### config.mk
export PLATFORM = asap7
export DESIGN_NAME = uart_rx_fifo
export DESIGN_NICKNAME = d
export VERILOG_FILES = /design/src/rtl/uart_pkg.sv /design/src/rtl/uart_fifo_mem.sv /design/src/rtl/uart_rx_fifo.sv
export SDC_FILE = /design/constraint.sdc
export NUM_CORES = 1
export LEC_CHECK = 0
export BUFFER_PORTS_ARGS = -buffer_cell BUFx3_ASAP7_75t_R
export CAP_MARGIN = 20
export CORE_ASPECT_RATIO = 0.5
export CORE_UTILIZATION = 35
export CORNER = WC
export CTS_CLUSTER_DIAMETER = 40
export DETAILED_ROUTE_END_ITERATION = 10
export PLACE_DENSITY = 0.5
export SLEW_MARGIN = 20
export SYNTH_ARGS = -nofsm -noshare
export SYNTH_HDL_FRONTEND = slang
export SYNTH_HIERARCHICAL = 1
export SYNTH_MINIMUM_KEEP_SIZE = 0
export SYNTH_SLANG_ARGS = --single-unit
### constraint.sdc
# times in ps, capacitances in fF
create_clock -name clk -period 626 [get_ports clk]
set_clock_uncertainty 20 [all_clocks]
set_input_delay 125.2 -clock clk [delete_from_list [all_inputs] [get_ports clk]]
set_output_delay 125.2 -clock clk [all_outputs]
set_load 3 [all_outputs]
### src/rtl/uart_pkg.sv
// Shared UART receive-path definitions.
// Provides the data width, the layout of a stored receive entry
// (bit 8 = framing-error tag, bits 7:0 = data) and the error-counter ceiling.
package uart_pkg;

  localparam int unsigned UART_DATA_BITS  = 8;
  localparam int unsigned UART_RX_ENTRY_W = 9;
  localparam int unsigned ERRCNT_MAX      = 255;

  // Field order places err at bit 8 and data at bits 7:0.
  typedef struct packed {
    logic                      err;
    logic [UART_DATA_BITS-1:0] data;
  } uart_rx_entry_t;

endpackage

### src/rtl/uart_fifo_mem.sv
// Storage array for the receive FIFO.
// Ports:
//   clk    - write clock
//   we     - write enable
//   waddr  - write pointer
//   wdata  - entry to store
//   raddr  - read pointer
//   rdata  - entry at raddr, combinational
// The array is deliberately not reset; validity is tracked by the owner.
module uart_fifo_mem #(
  parameter int unsigned DEPTH = 16,
  parameter int unsigned WIDTH = 9
) (
  input  logic                     clk,
  input  logic                     we,
  input  logic [$clog2(DEPTH)-1:0] waddr,
  input  logic [WIDTH-1:0]         wdata,
  input  logic [$clog2(DEPTH)-1:0] raddr,
  output logic [WIDTH-1:0]         rdata
);

  logic [WIDTH-1:0] mem_q [DEPTH];

  always_ff @(posedge clk) begin
    if (we) begin
      mem_q[waddr] <= wdata;
    end
  end

  assign rdata = mem_q[raddr];

endmodule

### src/rtl/uart_rx_fifo.sv
// Receive-side FWFT buffer behind the UART receiver.
// Captures {rxErr, rxByte} on each rising edge of rxDone and presents entries
// over a valid/ready handshake.
// Ports:
//   clk, rstN              - clock, async active-low reset
//   rxDone, rxErr, rxByte  - frame from the receiver
//   outValid, outReady     - consumer handshake
//   outData, outErr        - head entry (zero while outValid is low)
//   level, full, empty     - occupancy status
//   overflow, overflowClr  - sticky lost-frame flag and its clear
//   errCount               - saturating framing-error count
module uart_rx_fifo
  import uart_pkg::*;
#(
  parameter int unsigned DEPTH    = 16,
  parameter bit          DROP_ERR = 1'b0
) (
  input  logic                      clk,
  input  logic                      rstN,
  input  logic                      rxDone,
  input  logic                      rxErr,
  input  logic [UART_DATA_BITS-1:0] rxByte,
  output logic                      outValid,
  input  logic                      outReady,
  output logic [UART_DATA_BITS-1:0] outData,
  output logic                      outErr,
  output logic [$clog2(DEPTH):0]    level,
  output logic                      full,
  output logic                      empty,
  output logic                      overflow,
  input  logic                      overflowClr,
  output logic [7:0]                errCount
);

  localparam int unsigned PtrW = $clog2(DEPTH);
  localparam int unsigned LvlW = PtrW + 1;

  logic            done_prev_q;
  logic [PtrW-1:0] wr_ptr_q, wr_ptr_d;
  logic [PtrW-1:0] rd_ptr_q, rd_ptr_d;
  logic [LvlW-1:0] level_q, level_d;
  logic            overflow_q, overflow_d;
  logic [7:0]      err_cnt_q, err_cnt_d;

  logic           push_req, store, pop, wr_en, ovf_event;
  uart_rx_entry_t wr_entry, rd_entry;

  assign push_req  = rxDone & ~done_prev_q;
  assign store     = push_req & ~(DROP_ERR & rxErr);
  assign pop       = outValid & outReady;
  // A full FIFO still accepts a write when the head leaves in the same cycle.
  assign wr_en     = store & (~full | pop);
  assign ovf_event = store & full & ~pop;
  assign wr_entry  = {rxErr, rxByte};

  uart_fifo_mem #(
    .DEPTH (DEPTH),
    .WIDTH (UART_RX_ENTRY_W)
  ) u_mem (
    .clk   (clk),
    .we    (wr_en),
    .waddr (wr_ptr_q),
    .wdata (wr_entry),
    .raddr (rd_ptr_q),
    .rdata (rd_entry)
  );

  always_comb begin
    wr_ptr_d   = wr_ptr_q;
    rd_ptr_d   = rd_ptr_q;
    level_d    = level_q;
    overflow_d = overflow_q;
    err_cnt_d  = err_cnt_q;

    if (wr_en) wr_ptr_d = wr_ptr_q + 1'b1;
    if (pop)   rd_ptr_d = rd_ptr_q + 1'b1;

    case ({wr_en, pop})
      2'b10:   level_d = level_q + 1'b1;
      2'b01:   level_d = level_q - 1'b1;
      default: level_d = level_q;
    endcase

    // Set has priority over clear.
    if (ovf_event)        overflow_d = 1'b1;
    else if (overflowClr) overflow_d = 1'b0;

    if (push_req && rxErr && (err_cnt_q != 8'(ERRCNT_MAX))) begin
      err_cnt_d = err_cnt_q + 8'd1;
    end
  end

  always_ff @(posedge clk or negedge rstN) begin
    if (!rstN) begin
      // High so a rxDone already asserted at reset release is not a new frame.
      done_prev_q <= 1'b1;
      wr_ptr_q    <= '0;
      rd_ptr_q    <= '0;
      level_q     <= '0;
      overflow_q  <= 1'b0;
      err_cnt_q   <= '0;
    end else begin
      done_prev_q <= rxDone;
      wr_ptr_q    <= wr_ptr_d;
      rd_ptr_q    <= rd_ptr_d;
      level_q     <= level_d;
      overflow_q  <= overflow_d;
      err_cnt_q   <= err_cnt_d;
    end
  end

  assign level    = level_q;
  assign full     = (level_q == LvlW'(DEPTH));
  assign empty    = (level_q == '0);
  assign outValid = ~empty;
  // Masked so the unreset array never leaks onto the outputs.
  assign outData  = outValid ? rd_entry.data : '0;
  assign outErr   = outValid & rd_entry.err;
  assign overflow = overflow_q;
  assign errCount = err_cnt_q;

endmodule

==> results by group, run 1 <==
Logic synthesis
  – FFs w/ async S/R, synth: 13.8%
  – Seq/Total Area, Yosys: 41.8%
  – Synth area leaders: DFFHQNx1 35%, NAND2x1 14%, OA21x2 9.6%, DFFASRHQNx1 7.2%, OA211x2 7.1%
  – Synthesized flop and latch total: 167
  – Mapped cell area: 121 µm²
  – Most common cell in the synthesized netlist: NAND2x1
  – Mapped Cells: 911
  – Primary FF master, synth: DFFHQNx1
  – Area fraction of the dominant cell type after synthesis: roughly a third
  – Cell variety after synth: 37
  – Yosys warnings: 33
  – Largest area contributor in the netlist: DFFHQNx1
  – Synth Area per Inst: around 0.13 µm²
  – Commonest cells post-synth: 191 x NAND2x1, 144 x DFFHQNx1, 114 x OA21x2

Timing
  – Pins Over Slew Limit: 0
  – Fmax: 1.45 GHz
  – Tcrit/Tclk final: 110%
  – Hold_ws: around 18 ps
  – Final min period: 690 ps
  – Final worst setup slack: -64.3 ps
  – Final hold violation count: 0
  – Slew @ Worst Pin: 138 ps
  – Max_slew headroom: 56.9%
  – Unrepaired setup endpoints after global routing: yes
  – Setup Viol. Count Final: 9

Placed design
  – GP Congestion: 0.542
  – Port Buf Inserts: 39
  – Placed cell count: 1052
  – Post-DP HPWL: 1.64 mm

Clock tree
  – Clock root buffer: BUFx8
  – Reg clk slew, reported paths: 21 ps
  – Skew-Pair Late Insertion Delay: 116 ps
  – Clock sink count: roughly 170
  – Worst-case clock buffer depth: 2
  – Inserted Clock Buffers: 17
  – TritonCTS clock tree: done
  – H-tree Lvls: 4

Pwr
  – P_leak: between 1500 and 2000 nW
  – Pwr Total: 1.59 mW
  – P per Cell Area: 11700 nW/µm²
  – Worst IR Drop VDD: 2.94 mV

Detailed routing
  – Via count: 7958
  – Routed wire length: 2.64 mm
  – Routed length on M2: 1.24 mm
  – DR WL M4: about 150 µm
  – Vias per inst: 7.20
  – Initial DRC count: 263
  – Drt first pass iters: 4
  – Detail Route Antenna Nets: 0
  – Avg WL per Cell: ~2.4 µm
  – DR top layer: M5
  – M3 wire len: between 1 and 1.5 mm
  – Drt drc: 0

Die
  – Starting Density: 35.6%
  – Chip Width: 28.3 µm
  – Core Box Area: roughly 340 µm²
  – Num ports: 40
  – Row count: 48
  – Die area: 430 µm²
  – Die Height: 15.2 µm

Min path
  – Hold WC Path Type: in2reg
  – Hold Crit Depth: 2
  – Hold path start: rxDone

Worst setup path
  – CP required: 481 ps
  – CP Capture Type: output pin
  – Setup crit start: rd_ptr_q[1]$_DFFE_PN0P_
  – Critical Path AT: ~550 ps
  – Kind of critical path: reg2out
  – Origin of the critical flop-to-flop path: level[2]$_DFFE_PN0P_
  – CP startpoint kind: register
  – R2R cell count: 9
  – Max Fanout on Critical Path: 6

Outcome
  – Failing checks: setup timing
  – Status: finished, violations left

Finish
  – Fraction of layout cells with a size suffix above 1: 39.5%
  – Synthesis-to-layout area growth: 12.2%
  – N_diodes: 0
  – Nets: ~990
  – Final std cells w/o fill: 1105

GRT
  – First-pass GRT wire length: 4.04 mm
  – Pin count of the biggest net entering global routing: 38
  – Vias in the first global route: 7285
  – Total track usage: 7.62%
  – Gr ovfl total: 0

Flow run
  – Max_cap viols: 0
[placed cells by master, fill, tap and decap left out, types with 10 or more instances in the layout]
master / Yosys / final
BUFx2: 19 / 12
AND2x2: 17 / 14
INVx1: 100 / 97
OR4x1: 10 / 10
NOR2x1: 41 / 41
DFFASRHQNx1: 23 / 23
TIEHIx1: 1 / 23
BUFx3: 17 / 45
OA21x2: 114 / 114
BUFx16f: 0 / 16
OA211x2: 74 / 74
AND2x4: 9 / 12
OA33x2: 18 / 18
BUFx12f: 8 / 10
BUFx6f: 26 / 13
DFFHQNx1: 144 / 144
AO21x1: 36 / 36
NAND2x1: 191 / 190
[flip-flops by register name, indices dropped and copies added, names as in the netlist]
register and cells:
done_prev_q 1, errCount 8, level 5, overflow 1, rd_ptr_q 4, u_mem/mem_q 144, wr_ptr_q 4
[power by group]
group | total, mW | leakage (nW) | switching [mW] | internal (mW)
Clock | 0.305 | 165 | 0.117 | 0.188
Sequential | 0.546 | 532 | 0.0887 | 0.457
Combinational | 0.739 | 868 | 0.307 | 0.431
[metrics by stage]
stage / instance area (µm²) / setup TNS [ps] / utilization [%] / setup slack (ps)
2_1_floorplan: 122 / 0 / - / 55.0
3_3_place_gp: 123 / 0 / 36.2 / 32.0
3_5_place_dp: 123 / 0 / 36.2 / 27.3
4_1_cts: 136 / -587 / 39.8 / -67.6
5_1_grt: 136 / -719 / 40.0 / -82.4
6_report: 136 / -566 / 40.0 / -64.3
[area by class of cell]
cell class,instances,area (µm²)
fill,1642,205
tap,121,3.53
inverter,105,4.83
sequential,167,50.7
clock inverter,11,1.81
timing repair inverter,3,0.321
clock buffer,21,6.59
tie,23,1.01
timing repair buffer,87,10.1
multi-input combinational,567,57.3
[routing by layer]
| metal | GRT usage (%) | vias up |
|---|---|---|
| M5 | 1.78 | 0 |
| M6 | 0 | 0 |
| M3 | 14.0 | 365 |
| M4 | 2.06 | 51 |
| M2 | 19.3 | 4436 |
| M1 | - | 3106 |
| M7 | 0 | - |
[repair_timing]
action                                 4_1_cts  5_1_grt
hold buffers                                 3        0
setup endpoints to repair                    9       10
endpoints found under the hold margin       12        0
setup buffers                                5        0
cloned                                      13        0
resized for setup                           53       12
pin swaps                                    4        8
[path summary, 6_finish.rpt]
kind	slack (ps)	endpoint
worst max-delay path	-64	outData[2]
worst min-delay path	18	done_prev_q$_DFF_PN1_
worst max register to register	61	level[3]$_DFFE_PN0P_
worst min register to register	62	overflow$_DFFE_PN0P_
max in group asynchronous	488	done_prev_q$_DFF_PN1_
min in group asynchronous	22	errCount[1]$_DFFE_PN0P_
[worst max-delay path, stage by stage, from the launching register on]
cell	delay, ps
DFFASRHQNx1	104
BUFx6f	44
INVx6	22
BUFx12f	31
NAND2x1	12
OA211x2	53
OA33x2	67
AND2x4	34
AND2x2	32
BUFx6f	29
[kinds of logic (layout without fill, tap and decap cells)]
logic type | Yosys count | count (layout) | share of synthesized area (%)
AO/OA/AOI/OAI | 253 | 253 | 22.6
adder cells (fa/ha/maj) | 2 | 2 | 0.336
XOR/XNOR | 10 | 10 | 1.33
other | 1 | 23 | 0.0360
flip-flops | 167 | 167 | 41.8
buffers and inverters | 176 | 227 | 11.2
AND/OR/NAND/NOR | 302 | 302 | 22.7
No activity file was read; power rests on OpenSTA's default activity.
==> run 2, diff against run 1 <==
--- a/config.mk
+++ b/config.mk
@@ -8,11 +8,11 @@
 export BUFFER_PORTS_ARGS = -buffer_cell BUFx3_ASAP7_75t_R
 export CAP_MARGIN = 20
 export CORE_ASPECT_RATIO = 0.5
-export CORE_UTILIZATION = 35
+export CORE_UTILIZATION = 60
 export CORNER = WC
-export CTS_CLUSTER_DIAMETER = 40
 export DETAILED_ROUTE_END_ITERATION = 10
-export PLACE_DENSITY = 0.5
+export HOLD_SLACK_MARGIN = 15.0
+export PLACE_DENSITY = 0.78
 export SLEW_MARGIN = 20
 export SYNTH_ARGS = -nofsm -noshare
 export SYNTH_HDL_FRONTEND = slang
==> run 2 against run 1 <==
Compared with the run above:
- the flow still finishes with violations (setup timing)
- cell area fell by 2.9%
- via count grew 2.2%
- critical path depth did not move
- first-iteration DRC count fell by 13%
- core utilization increased by 28 points
- count of clock-buffer cells in the layout rose by 9
- largest cell class unchanged
- clock power down 21%
- largest power group unchanged
==> results by group, run 2 (synthesis results as in run 1) <==
Clock tree
  – TritonCTS clock tree: done
  – Worst-case clock buffer depth: 2 (unchanged)
  – Clock sink count: 167 (unchanged)
  – Reg clk slew, reported paths: 25 ps (+4 ps)
  – H-tree Lvls: 4 (unchanged)
  – Skew-Pair Late Insertion Delay: 127 ps (+11 ps)
  – Clock root buffer: BUFx4
  – Inserted Clock Buffers: 17 (unchanged)

Detailed routing
  – Initial DRC count: 228 (-13%)
  – Avg WL per Cell: 2.31 µm (-3.4%)
  – Drt drc: 0 (unchanged)
  – Routed wire length: 2.44 mm (-7.6%)
  – Detail Route Antenna Nets: 0 (unchanged)
  – Drt first pass iters: 4 (unchanged)
  – Vias per inst: 7.69 (+6.8%)
  – Via count: 8132 (+2.2%)

Timing
  – Max_slew headroom: 50.3% (-6.6 points)
  – Tcrit/Tclk final: 113% (+3.0 points)
  – Fmax: 1.41 GHz (-2.7%)
  – Hold_ws: 29.0 ps (+11.3 ps)
  – Final hold violation count: 0 (unchanged)
  – Final min period: 709 ps (+18.9 ps)
  – Unrepaired setup endpoints after global routing: yes
  – Setup Viol. Count Final: 9 (unchanged)
  – Slew @ Worst Pin: 159 ps (+21.2 ps)
  – Pins Over Slew Limit: 0 (unchanged)
  – Final worst setup slack: -83.2 ps (-18.9 ps)

Pwr
  – P_leak: 1520 nW (-3.0%)
  – Worst IR Drop VDD: 3.75 mV (+27%)
  – P per Cell Area: 11500 nW/µm² (-1.9%)
  – Pwr Total: 1.52 mW (-4.7%)

GRT
  – First-pass GRT wire length: 3.82 mm (-5.3%)
  – Gr ovfl total: 0 (unchanged)
  – Total track usage: 11.4% (+3.7 points)
  – Vias in the first global route: 7376 (+1.2%)
  – Pin count of the biggest net entering global routing: 29 (-24%)

Outcome
  – Status: finished, violations left
  – Failing checks: setup timing

Finish
  – Synthesis-to-layout area growth: 8.98%
  – Most common cell after layout, fill and taps aside: NAND2x1
  – Largest register by flop count: u_mem/mem_q
  – Final Core Density: 67.8% (+28 points)
  – Commonest cells after routing, fill and taps aside: 189 x NAND2x1, 144 x DFFHQNx1, 114 x OA21x2, 97 x INVx1, 74 x OA211x2
  – Max reg flops: 144 (unchanged)
  – N_diodes: 0 (unchanged)
  – Fill cells: 945 (-42%)
  – Finished Cell Area: 132 µm² (-2.9%)
  – Fraction of layout cells with a size suffix above 1: 39.7% (+0.16 points)
  – Nets: 988 (+0.10%)

Worst setup path
  – CP startpoint kind: register
  – Setup crit start: rd_ptr_q[1]$_DFFE_PN0P_
  – R2R cell count: 9 (unchanged)
  – Reg2reg setup slack: 66 ps (+5 ps)
  – Critical Path AT: 564 ps (+19 ps)
  – CP Capture Type: output pin
  – Max Fanout on Critical Path: 5 (-1)
  – Kind of critical path: reg2out
  – Origin of the critical flop-to-flop path: level[3]$_DFFE_PN0P_
  – R2r endpoint: u_mem/mem_q[6][7]$_DFFE_PP_
  – CP required: 481 ps (about the same)

Placed design
  – Placed inst area: 121 µm² (-1.5%)
  – Post-DP HPWL: 1.45 mm (-11%)
  – Port Buf Inserts: 39 (unchanged)
  – GP Congestion: 0.557 (+2.9%)
  – Placement Setup Slack: 18.5 ps (-8.80 ps)

Die
  – Core Box Area: 195 µm² (-43%)
  – Num ports: 40 (unchanged)
  – Row count: 36 (-25%)
  – Chip Width: 22.1 µm (-22%)
  – Die Height: 12.1 µm (-21%)
  – Starting Density: 62.2% (+27 points)
  – Die area: 267 µm² (-38%)

Min path
  – Hold Crit Depth: 4 (+2)
  – Hold EP: overflow$_DFFE_PN0P_
  – Hold path start: overflowClr
  – Hold WC Path Type: in2reg

Flow run
  – Max_cap viols: 0 (unchanged)
-- run 2: changes by cell type in the layout (fill, tap and decap cells not counted), sizes merged --
cell     change
BUF         +10
INV          -6
CKINVDC      -3
-- run 2: worst max path at each step --
| stage | to | cells after the start |
|---|---|---|
| 2_1_floorplan | outData[3] | 7 |
| 3_3_place_gp | outErr | 7 |
| 3_5_place_dp | outErr | 7 |
| 4_1_cts | outData[0] | 9 |
| 5_1_grt | outData[1] | 9 |
| 6_report | outData[5] | 9 |
-- run 2: stage by stage --
step                      TNS, ps  cells
after floorplan                 0    933
after detailed placement        0   1000
after global routing         -850   1057
after global placement          0   1000
final                        -713   1057
after CTS                    -677   1056
-- run 2: power by group --
group	internal, mW	switching [mW]	leakage (nW)
Sequential	0.456	0.0888	532
Clock	0.151	0.0899	122
Combinational	0.424	0.304	865
-- run 2: layout make-up --
class	instances	area (µm²)	area share, %
Tap cell	72	2.10	1.59
Clock buffer	30	5.85	4.42
Inverter	105	4.84	3.66
Clock inverter	2	0.146	0.110
Timing Repair Buffer	88	10.1	7.63
Tie cell	23	1.01	0.760
Timing Repair inverter	3	0.365	0.276
Multi-Input combinational cell	567	57.2	43.2
Sequential cell	167	50.7	38.3
-- run 2: routing by layer --
layer / wire, µm / vias up / GRT usage [%]
M3: 1100 / 523 / 20.8
M1: - / 3107 / -
M7: 0 / - / 0
M4: 292 / 48 / 4.03
M5: 40 / 0 / 2.07
M2: 1010 / 4454 / 28.8
M6: 0 / 0 / 0
-- run 2: critical path, stage by stage (launching register included) --
cell         delay [ps]
DFFASRHQNx1         109
BUFx6f               47
INVx8                22
BUFx12f              31
NAND2x1              13
OA211x2              56
OA33x2               67
AND2x4               32
AND2x2               30
BUFx6f               28
-- run 2: what timing repair did --
| item | 4_1_cts | 5_1_grt |
|---|---|---|
| resized for setup | 49 | 12 |
| setup endpoints to repair | 9 | 10 |
| setup buffers | 4 | 0 |
| pin swaps | 2 | 5 |
| cloned | 12 | 0 |
| hold buffers | 8 | 1 |
| endpoints found under the hold margin | 25 | 1 |
